<file path="config.mk">
export PLATFORM = ihp-sg13g2
export DESIGN_NAME = deser_align
export DESIGN_NICKNAME = d
export VERILOG_FILES = /design/src/rtl/deser_pkg.sv /design/src/rtl/deser_shreg.sv /design/src/rtl/deser_align.sv
export SDC_FILE = /design/constraint.sdc
export NUM_CORES = 1
export LEC_CHECK = 0
export ABC_CLOCK_PERIOD_IN_PS = 1400
export BUFFER_PORTS_ARGS = -buffer_cell sg13g2_buf_2
export CAP_MARGIN = 20
export CORE_MARGIN = 24
export CORE_UTILIZATION = 58
export DETAILED_ROUTE_END_ITERATION = 10
export GPL_TIMING_DRIVEN = 1
export PLACE_DENSITY = 0.79
export SLEW_MARGIN = 0
export SYNTH_ARGS = -nofsm -noshare
export SYNTH_HDL_FRONTEND = slang
export SYNTH_SLANG_ARGS = --single-unit
</file>
<file path="constraint.sdc">
create_clock -name clk_32f -period 1.4 [get_ports clk_32f]
set_clock_uncertainty 0.1 [all_clocks]
set_input_delay 0.07 -clock clk_32f [delete_from_list [all_inputs] [get_ports clk_32f]]
set_output_delay 0.07 -clock clk_32f [all_outputs]
set_load 0.01 [all_outputs]
</file>
<file path="src/rtl/deser_pkg.sv">
// Shared definitions for the serial comma-aligning deserializer.
// Holds the FSM state type, the parameter defaults and the counter-width helper.
package deser_pkg;

  typedef enum logic [1:0] {
    ST_HUNT   = 2'd0,
    ST_SYNC   = 2'd1,
    ST_LOCKED = 2'd2
  } deser_state_e;

  localparam int unsigned DEF_WIDTH    = 8;
  localparam logic [7:0]  DEF_COMMA    = 8'hBC;
  localparam int unsigned DEF_LOCK_CNT = 4;
  localparam int unsigned DEF_LOSS_CNT = 4;

  // Wide enough to hold the larger of the two thresholds without wrapping.
  function automatic int unsigned cnt_width(input int unsigned a, input int unsigned b);
    return $clog2(((a > b) ? a : b) + 1);
  endfunction

endpackage

</file>
<file path="src/rtl/deser_shreg.sv">
// Serial-in shift register and word bit counter.
// Presents the candidate word every sampled bit and flags the last bit of a word.
module deser_shreg
  import deser_pkg::*;
#(
  parameter int unsigned WIDTH = DEF_WIDTH
) (
  input  logic             clk_32f,
  input  logic             reset,
  input  logic             valid_i,
  input  logic             data_i,
  input  logic             align_i,
  output logic [WIDTH-1:0] nxt_o,
  output logic             word_done_o
);

  localparam int unsigned BCW = $clog2(WIDTH);
  localparam logic [BCW-1:0] LAST_BIT = BCW'(WIDTH - 1);

  logic [WIDTH-1:0] shreg_q, shreg_d;
  logic [BCW-1:0]   bitcnt_q, bitcnt_d;

  always_comb begin
    nxt_o       = {shreg_q[WIDTH-2:0], data_i};
    word_done_o = valid_i && (bitcnt_q == LAST_BIT);
    shreg_d     = shreg_q;
    bitcnt_d    = bitcnt_q;
    if (valid_i) begin
      shreg_d = nxt_o;
      // Alignment pins the boundary at this bit, so the next bit starts a word.
      if (align_i || word_done_o) begin
        bitcnt_d = '0;
      end else begin
        bitcnt_d = bitcnt_q + 1'b1;
      end
    end
  end

  always_ff @(posedge clk_32f) begin
    if (!reset) begin
      shreg_q  <= '0;
      bitcnt_q <= '0;
    end else begin
      shreg_q  <= shreg_d;
      bitcnt_q <= bitcnt_d;
    end
  end

endmodule

</file>
<file path="src/rtl/deser_align.sv">
// Comma-based word aligner: hunts for the comma, confirms it LOCK_CNT times,
// then delivers non-comma words and drops lock after LOSS_CNT misaligned words.
module deser_align
  import deser_pkg::*;
#(
  parameter int unsigned      WIDTH    = DEF_WIDTH,
  parameter logic [WIDTH-1:0] COMMA    = WIDTH'(DEF_COMMA),
  parameter int unsigned      LOCK_CNT = DEF_LOCK_CNT,
  parameter int unsigned      LOSS_CNT = DEF_LOSS_CNT
) (
  input  logic             clk_32f,
  input  logic             reset,
  input  logic             valid_in,
  input  logic             data_in,
  output logic [WIDTH-1:0] data_out,
  output logic             valid_out,
  output logic             active,
  output logic             comma_det
);

  localparam int unsigned     CW     = cnt_width(LOCK_CNT, LOSS_CNT);
  localparam logic [CW-1:0]   LOCK_V = CW'(LOCK_CNT);
  localparam logic [CW-1:0]   LOSS_V = CW'(LOSS_CNT);

  deser_state_e     state_q, state_d;
  logic [CW-1:0]    comma_cnt_q, comma_cnt_d;
  logic [CW-1:0]    err_cnt_q, err_cnt_d;
  logic             misalign_q, misalign_d;
  logic [WIDTH-1:0] data_q, data_d;
  logic             valid_q, valid_d;
  logic             active_q, active_d;
  logic             comma_q, comma_d;

  logic [WIDTH-1:0] nxt;
  logic             word_done;
  logic             align;
  logic             is_comma;
  logic [CW-1:0]    comma_inc;
  logic [CW-1:0]    err_inc;
  logic             loss;

  deser_shreg #(
    .WIDTH(WIDTH)
  ) u_shreg (
    .clk_32f    (clk_32f),
    .reset      (reset),
    .valid_i    (valid_in),
    .data_i     (data_in),
    .align_i    (align),
    .nxt_o      (nxt),
    .word_done_o(word_done)
  );

  assign is_comma  = (nxt == COMMA);
  assign comma_inc = (comma_cnt_q == '1) ? comma_cnt_q : comma_cnt_q + 1'b1;
  assign err_inc   = (err_cnt_q == '1) ? err_cnt_q : err_cnt_q + 1'b1;
  assign loss      = misalign_q && (err_inc == LOSS_V);

  always_comb begin
    state_d     = state_q;
    comma_cnt_d = comma_cnt_q;
    err_cnt_d   = err_cnt_q;
    misalign_d  = misalign_q;
    data_d      = data_q;
    valid_d     = 1'b0;
    active_d    = active_q;
    comma_d     = 1'b0;
    align       = 1'b0;
    if (valid_in) begin
      case (state_q)
        ST_HUNT: begin
          if (is_comma) begin
            align       = 1'b1;
            comma_cnt_d = CW'(1);
            state_d     = ST_SYNC;
          end
        end
        ST_SYNC: begin
          if (word_done) begin
            if (is_comma) begin
              comma_d     = 1'b1;
              comma_cnt_d = comma_inc;
              if (comma_inc == LOCK_V) begin
                state_d    = ST_LOCKED;
                active_d   = 1'b1;
                err_cnt_d  = '0;
                misalign_d = 1'b0;
              end
            end else begin
              state_d     = ST_HUNT;
              comma_cnt_d = '0;
            end
          end
        end
        ST_LOCKED: begin
          // Completion owns this bit; a comma seen mid-word only flags the word in progress.
          if (word_done) begin
            misalign_d = 1'b0;
            err_cnt_d  = misalign_q ? err_inc : '0;
            comma_d    = is_comma;
            if (loss) begin
              state_d     = ST_HUNT;
              active_d    = 1'b0;
              err_cnt_d   = '0;
              comma_cnt_d = '0;
            end else if (!is_comma) begin
              data_d  = nxt;
              valid_d = 1'b1;
            end
          end else if (is_comma) begin
            misalign_d = 1'b1;
          end
        end
        default: state_d = ST_HUNT;
      endcase
    end
  end

  always_ff @(posedge clk_32f) begin
    if (!reset) begin
      state_q     <= ST_HUNT;
      comma_cnt_q <= '0;
      err_cnt_q   <= '0;
      misalign_q  <= 1'b0;
      data_q      <= '0;
      valid_q     <= 1'b0;
      active_q    <= 1'b0;
      comma_q     <= 1'b0;
    end else begin
      state_q     <= state_d;
      comma_cnt_q <= comma_cnt_d;
      err_cnt_q   <= err_cnt_d;
      misalign_q  <= misalign_d;
      data_q      <= data_d;
      valid_q     <= valid_d;
      active_q    <= active_d;
      comma_q     <= comma_d;
    end
  end

  assign data_out  = data_q;
  assign valid_out = valid_q;
  assign active    = active_q;
  assign comma_det = comma_q;

endmodule

</file>
---- Yosys cells after proc, flatten, opt, wreduce, memory -nomap -nowiden ----
Cells that the tools add are included.
W data, S select, Z words.
word-level totals
  flip-flop bits (word level) ............. 30
  output and inout port bits .............. 11
  input bits .............................. 4
  word-level logic and storage cells ...... 91
operators by class
  eq/ne operators ......................... 16
  reductions and logical operators ........ 14
  bitwise logic cells ..................... 6
  muxes and demuxes ....................... 42
  $add $sub $neg .......................... 3
operators by type and width
  cell                   count
  $mux W3                14
  $reduce_and A6 Y1      4
  $mux W1                16
  $eq A3 B3 Y1 const B   5
  $mux W2                6
  $add A3 B1 Y3 const B  3
  $pmux W3 S3            1
  $eq A8 B8 Y1 const B   1
  $ne A2 B2 Y1 const B   4
  $reduce_and A7 Y1      1
  $not A1 Y1             6
  $pmux W1 S2            3
  $pmux W2 S3            1
  $pmux W3 S2            1
  $reduce_and A5 Y1      1
  $reduce_or A5 Y1       1
  $ne A2 B1 Y1 const B   2
  $ne A3 B2 Y1 const B   1
  $ne A3 B3 Y1 const B   1
  $reduce_bool A3 Y1     1
  $eq A2 B1 Y1 const B   1
  $eq A2 B2 Y1 const B   1
  $logic_and A1 B1 Y1    2
  $logic_not A2 Y1       1
  other kinds (3)        3

---- Logic depth before layout (Yosys ltp) ----
Gate-level depths: netlist of run 1.
  depth in word-level cells ............... 7
  mapped depth ............................ 8
  mapped depth without buffers ............ 5

---- Hierarchy ----
From an unflattened synthesis of run 1, not the netlist that was laid out.
unflattened totals
  cells, all modules ...................... 166
  area total of the unflattened synthesis .. 2783.2 µm²
by module, submodules not included
  module       cells an instance  instances  area an instance (µm²)  sequential area each (µm²)
  deser_align  116                1          1941.4                  979.8
  deser_shreg  50                 1          841.8                   489.9

---- Worst setup path after synthesis of run 1 ----
Ideal clock, no wire load.
  path type ............................... reg2reg
  start ................................... register u_shreg.shreg_q[1]
  end ..................................... register comma_cnt_q[2]
  path buffers ............................ 1
  required time ........................... 1162 ps
  stages on the path, launching flop included .. 7
  arrival time ............................ 1057 ps
  library setup time ...................... 138 ps
  period minus slack after synthesis ...... 1295 ps
  slack ................................... 105 ps
  path through ............................ dfrbpq_1 > nor2b_2 > nand4_1 > buf_4 > a221oi_1 > nand4_1 > a221oi_1
on the way
  longest elaborated chain between the ends .. 4
  elaborated cells on any way between the ends .. 6
  classes of those cells .................. eq/ne: 2; mux: 3; reduce/logical: 1
RTL lines
  element                   RTL line            RTL
  start: declaration        deser_shreg.sv:20   logic [WIDTH-1:0] shreg_q, shreg_d;
  start signal: assignment  deser_shreg.sv:44   shreg_q <= shreg_d;
  $eq A8 B8 Y1 *            deser_align.sv:54   assign is_comma = (nxt == COMMA);
  $mux W3                   deser_align.sv:80   if (is_comma) begin
  $mux W3                   deser_align.sv:79   if (word_done) begin
  $pmux W3 S3               deser_align.sv:70   case (state_q)
  end signal: assignment    deser_align.sv:131  comma_cnt_q <= comma_cnt_d;
  end: declaration          deser_align.sv:26   logic [CW-1:0] comma_cnt_q, comma_cnt_d;
Mark *: on every way between the ends. The rest lies on a longest branch, timed or not. The select of a mux whose other input is x is not followed.
A chain may end at the register's enable or synchronous reset.

---- Final worst setup path of run 1 ----
  start ................................... input port data_in
  end ..................................... register state_q[1]
on the way
  longest elaborated chain between the ends .. 4
  elaborated cells on any way between the ends .. 7
  classes of those cells .................. eq/ne: 3; mux: 3; reduce/logical: 1
RTL lines
  element                 RTL line            RTL
  start: declaration      deser_align.sv:14   input logic data_in,
  $eq A8 B8 Y1 *          deser_align.sv:54
  $mux W2                 deser_align.sv:80
  $mux W2                 deser_align.sv:79
  $pmux W2 S3             deser_align.sv:70
  end signal: assignment  deser_align.sv:130  state_q <= state_d;
  end: declaration        deser_align.sv:25   deser_state_e state_q, state_d;
Marked as above.

==> results of run 1 <==
-- where the power goes --
group          internal [W]  switching (W)
Combinational     0.0000172      0.0000291
Sequential          0.00116     0.00000492
Clock              0.000129       0.000182
-- metal layers --
| metal | routed length (um) | vias up |
|---|---|---|
| Metal1 | - | 706 |
| Metal5 | 0 | - |
| Metal4 | 139 | 0 |
| Metal2 | 2454 | 577 |
| Metal3 | 1975 | 31 |
-- sequential cells by signal (all words and copies together), names as in the netlist --
| name | flops |
|---|---|
| data_out | 8 |
| comma_cnt_q | 3 |
| comma_det | 1 |
| valid_out | 1 |
| err_cnt_q | 3 |
| u_shreg.bitcnt_q | 3 |
| misalign_q | 1 |
| active | 1 |
| state_q | 2 |
| u_shreg.shreg_q | 7 |
-- critical path, delay by kind of cell --
family | cells | cell delay (ns)
AO/OA/AOI/OAI | 2 | 0.37
AND/OR/NAND/NOR | 3 | 0.27
buffers and inverters | 3 | 0.59
-- layout make-up --
class	instances	area share [%]
Clock inverter	2	0.3335
Tie cell	30	6.670
Multi-Input combinational cell	120	34.52
Sequential cell	30	45.19
Timing Repair Buffer	33	9.116
Inverter	10	1.668
Clock buffer	9	2.501
-- repair_timing --
action | in CTS | in global routing
setup buffers | 0 | 1
hold buffers | 3 | 0
setup endpoints to repair | 0 | 13
gates resized for setup | 0 | 5
endpoints found under the hold margin | 7 | 0
-- cells in the final DEF (no fill, tap or decap), types with 5 or more instances in the layout --
cell      count
dfrbpq_1     27
buf_2        26
inv_1        12
nand3_1       5
nand2_1      21
nand2b_1     16
nor2_1        7
o21ai_1       8
nand4_1       6
tiehi        30
buf_1        13
a221oi_1      5
a21oi_1      26
-- logic make-up (layout without fill, tap and decap cells) --
group / after synthesis / after routing / share of synthesized area, %
AO/OA/AOI/OAI: 41 / 41 / 14.67
AND/OR/NAND/NOR: 79 / 79 / 26.18
buffers and inverters: 20 / 54 / 5.592
flip-flops: 30 / 30 / 53.29
other: 1 / 30 / 0.2632
-- stage by stage --
stage                     hold slack, ns  power [W]  instances  setup TNS, ns
after floorplan                  0.05654   0.001214        200              0
after global placement            0.1645   0.001222        219              0
after detailed placement          0.1708   0.001223        219              0
after CTS                         0.2124   0.001534        233              0
after global routing              0.2274   0.001582        234       -0.08238
final                             0.2113   0.001527        234              0
-- worst paths after layout --
path / start / to / slack (ns) / cells after the start
setup / recovery: data_in / state_q[1] / 0.08 / 8
hold / removal: data_out[7] / data_out[7] / 0.21 / 2
hold reg to reg: data_out[7] / data_out[7] / 0.21 / 2
setup reg to reg: err_cnt_q[2] / state_q[1] / 0.09 / 6
==> flow_summary_export.csv, run 1 <==
group,metric,value,unit
run_status,outcome,"finished clean",
final_layout,drive_gt1_share,14.10,%
power,powerDensity,467.7,nW/um2
yosys,synth-seq-cells,30,
die,fp.dieW,117.0,um
timing,slew_violations,0,
timing,finalSetupViolCount,0,
die,io-pin-count,15,
run,max_cap_viol_count,0,
yosys,syn_inst,171,
worst_setup_path,crit_type,"in -> reg",
yosys,synth_ff_type,"dfrbpq_1",
yosys,syn-mean-instance-area,16.13,um2
routing,dr.pass1.iters,4,
place,post-dp-hpwl,3565,um
grt,grt_use_metal2,12.42,%
die,nWellTaps,0,
worst_hold_path,hp-class,"reg -> reg",
timing,hold_violations,0,
routing,viasPerCell,5.615,
timing,rsz0062_at_grt,"true",
worst_setup_path,critPathSlowestCell,"dlygate4sd3_1",
clock_tree,max-clock-path-buffers,2,
final_layout,areaGrowthSynthToFinish,18.36,%
timing,maxSlewHeadroom,92.83,%
clock_tree,clkTransAtPathRegs,0.05,ns
worst_setup_path,cp_slowest_stage_delay,0.36,ns
yosys,yosys.area.top_type_share,53.29,%
power,peakVddDrop,2614,uV
die,dieArea,13680,um2
final_layout,stdcell_area,3264,um2
routing,drt-wirelength-per-cell,19.53,um
yosys,synth.largest_area_cell,"dfrbpq_1",
routing,wl,4569,um
timing,tightest_slew,0.1798,ns
final_layout,utilization,74.00,%
routing,ant_nets,0,
routing,drc,0,
worst_setup_path,crit_chain,"dlygate4sd3_1 > buf_2 > nor2b_2 > nand4_1 > a221oi_1 > buf_2 > nand2_1 > a221oi_1",
grt,antenna_found_initial,0,
timing,min_period,1.320,ns
final_layout,antennaDiodeCount,0,
clock_tree,cts_tree,"done",
grt,grt_usage,5.090,%
grt,busiest_layer,"Metal2",
grt,grtUsagemetal4,0.1354,%
worst_setup_path,crit_arrival,1.30,ns
power,p_leak,83.85,nW
die,core,4411,um2
clock_tree,insertion_delay,0.24,ns
routing,drt_first_iter_violations,114,
die,die_height,117.0,um
die,start_util,62.53,%
yosys,synth_area_leaders,"dfrbpq_1, a21oi_1, nand2_1",
clock_tree,h-tree-depth,3,
timing,period_share,94.27,%
place,place_ws,0.05464,ns
worst_setup_path,startpoint_type,"input pin",
yosys,synth.distinct_cells,27,
grt,grt-ovfl-total,0,
worst_setup_path,end_kind,"register",
final_layout,final_nets,238,
clock_tree,cts_made_buffers,9,
grt,grt_pass1_vias,1384,
final_layout,multi_input_area,1127,um2
timing,fin_ws,0.08028,ns
place,placed_area,3104,um2
final_layout,fillers,214,
worst_setup_path,path_max_fanout,5,
clock_tree,clockRootBuffer,"buf_2",
clock_tree,clock_sink_count,30,
place,io_buffers,14,
grt,grt_max_degree,9,
routing,dr_total_vias,1314,
die,fp-row-count,17,
place,gp_congestion,0.4902,
grt,grt_pass1_wl,7776,um
yosys,yosys.cell_count.top_type,"dfrbpq_1",
yosys,yosysWarningCount,1,
yosys,synth_common_cells,"dfrbpq_1, a21oi_1, nand2_1",
grt,use_metal3,8.288,%
timing,fmax,0.7577,GHz
yosys,syn_area,2758,um2
yosys,yosysSeqAreaShare,53.29,%
final_layout,seq_area,1475,um2
worst_setup_path,cp.required,1.38,ns
timing,drv_fanout,0,
Power figures use the tool's default switching activity.
==> run 2, diff against run 1 <==
--- a/config.mk
+++ b/config.mk
@@ -6,13 +6,13 @@
 export NUM_CORES = 1
 export LEC_CHECK = 0
 export ABC_CLOCK_PERIOD_IN_PS = 1400
-export BUFFER_PORTS_ARGS = -buffer_cell sg13g2_buf_2
 export CAP_MARGIN = 20
 export CORE_MARGIN = 24
-export CORE_UTILIZATION = 58
+export CORE_UTILIZATION = 61
 export DETAILED_ROUTE_END_ITERATION = 10
+export DONT_BUFFER_PORTS = 1
 export GPL_TIMING_DRIVEN = 1
-export PLACE_DENSITY = 0.79
+export PLACE_DENSITY = 0.78
 export SLEW_MARGIN = 0
 export SYNTH_ARGS = -nofsm -noshare
 export SYNTH_HDL_FRONTEND = slang
==> flow_summary_export.csv, run 2 (same netlist as run 1, synthesis figures left out) <==
group,metric,value,unit
final_layout,drive_gt1_share,7.456,%
timing,drv_fanout,0,
place,io_buffers,0,
final_layout,final_common_cell,"tiehi",
final_layout,stdcell_area,3210,um2
die,nWellTaps,0,
worst_setup_path,critPathSlowestCell,"dlygate4sd3_1",
timing,rsz0062_at_grt,"false",
worst_setup_path,rr_startpoint,"u_shreg.bitcnt_q[0]",
worst_setup_path,critPathCapture,"comma_det",
routing,drt_first_iter_violations,86,
routing,ant_nets,0,
clock_tree,clock_sink_count,30,
grt,grt_pass1_wl,7401,um
final_layout,antennaDiodeCount,0,
run,max_cap_viol_count,0,
worst_setup_path,critical_path.top_delay_family,"buffers and inverters",
clock_tree,h-tree-depth,3,
power,p_leak,84.74,nW
die,die_height,115.2,um
run_status,outcome,"finished clean",
place,dp.cells,205,
power,powerDensity,479.6,nW/um2
final_layout,fin_cells,228,
worst_setup_path,r2r-end,"comma_det",
worst_hold_path,hp-class,"in -> reg",
routing,dr.pass1.iters,4,
die,dieArea,13280,um2
timing,finalSetupViolCount,0,
die,fp.dieW,115.2,um
timing,maxSlewHeadroom,92.76,%
routing,drt-wirelength-per-cell,19.71,um
timing,hold_violations,0,
worst_setup_path,end_kind,"register",
worst_setup_path,startpoint_type,"register",
worst_setup_path,rr_worst_depth,5,
clock_tree,clkTransAtPathRegs,0.06,ns
worst_setup_path,path_max_fanout,5,
die,fp-row-count,17,
routing,viasPerCell,5.833,
routing,wl,4493,um
timing,tightest_slew,0.1815,ns
place,post-dp-hpwl,3294,um
worst_setup_path,cp.required,1.40,ns
worst_setup_path,cp.depth,5,
timing,fin_setup_tns,0,ns
worst_setup_path,crit_chain,"buf_1 > nand4_1 > buf_1 > dlygate4sd3_1 > nor3_1",
timing,min_period,1.311,ns
final_layout,final_cell_mix,"tiehi, dfrbpq_1, a21oi_1",
grt,grt_max_degree,23,
place,gp_congestion,0.4625,
worst_setup_path,cpMostUsedCell,"buf_1",
worst_setup_path,crit_start,"u_shreg.bitcnt_q[0]",
timing,period_share,93.68,%
timing,slew_violations,0,
timing,fmax,0.7625,GHz
power,peakVddDrop,4173,uV
clock_tree,cts_tree,"done",
die,start_util,63.87,%
worst_setup_path,critPathBufInv,3,
routing,dr_total_vias,1330,
clock_tree,max-clock-path-buffers,2,
grt,grt-ovfl-total,0,
die,io-pin-count,15,
worst_setup_path,crit_type,"reg -> reg",
place,placed_area,2977,um2
final_layout,areaGrowthSynthToFinish,16.38,%
final_layout,largest_reg_flops,8,
clock_tree,insertion_delay,0.23,ns
worst_setup_path,reg2reg_slack,0.09,ns
place,place_ws,0.04635,ns
clock_tree,clockRootBuffer,"buf_2",
final_layout,final_nets,232,
grt,antenna_found_initial,0,
grt,grt_pass1_vias,1254,
grt,grt_usage,4.791,%
clock_tree,cts_made_buffers,9,
worst_setup_path,crit_arrival,1.31,ns
die,core,4318,um2
worst_setup_path,cp_slowest_stage_delay,0.40,ns
timing,fin_ws,0.08854,ns
routing,drc,0,
## run 2: changes by cell type in the layout (fill, tap and decap cells not counted), sizes merged
cell         previous run  this run
buf                    39        31
dlygate4sd3             3         5
## run 2: metal layers
metal | routed length (um) | part of all wire, % | up-vias | track usage [%]
Metal3 | 2048 | 46 | 31 | 8.071
Metal1 | - | - | 694 | -
Metal2 | 2318 | 52 | 605 | 11.47
Metal4 | 126 | 2.8 | 0 | 0
Metal5 | 0 | 0 | - | 0
## run 2: where the power goes
part | switching (W) | internal (W)
Combinational | 0.0000307 | 0.0000172
Sequential | 0.00000366 | 0.00116
Clock | 0.000196 | 0.000130
## run 2: area by class of cell
class,instances,area (um2)
flip-flops and latches,30,1471
multi-input cells,120,1127
clock buffers,9,81.65
repair buffers,27,246.8
fillers,187,1109
clock inverters,2,10.89
tie cells,30,217.7
inverters,10,54.43
## run 2: tightest hold or removal path, delay by kind of cell
family	cells	cell delay, ns
buf+inv	2	0.18
simple gates	3	0.12
## run 2: worst min-delay path by stage
stage | startpoint | end | slack, ns | cells past startpoint
2_1_floorplan | reset | valid_out | 0.06 | 1
3_3_place_gp | reset | valid_out | 0.06 | 1
3_5_place_dp | reset | valid_out | 0.06 | 1
4_1_cts | valid_in | u_shreg.bitcnt_q[2] | 0.003 | 2
5_1_grt | data_in | comma_det | 0.06 | 5
6_report | data_in | comma_det | 0.07 | 5
## run 2: metrics by stage
step                      hold slack [ns]  util [%]  power [W]
after floorplan                   0.05654         -   0.001214
after global placement            0.06357     68.95   0.001213
after detailed placement          0.06094     68.95   0.001214
after CTS                        0.003228     72.61   0.001538
after global routing              0.06104     74.33   0.001593
final                             0.07200     74.33   0.001539
## run 2: repair_timing
item / in CTS / in global routing
gates resized for setup: 0 / 3
hold endpoints to repair: 20 / 1
endpoints found under the setup margin: 0 / 13
hold buffers: 4 / 1
setup buffers: 0 / 4
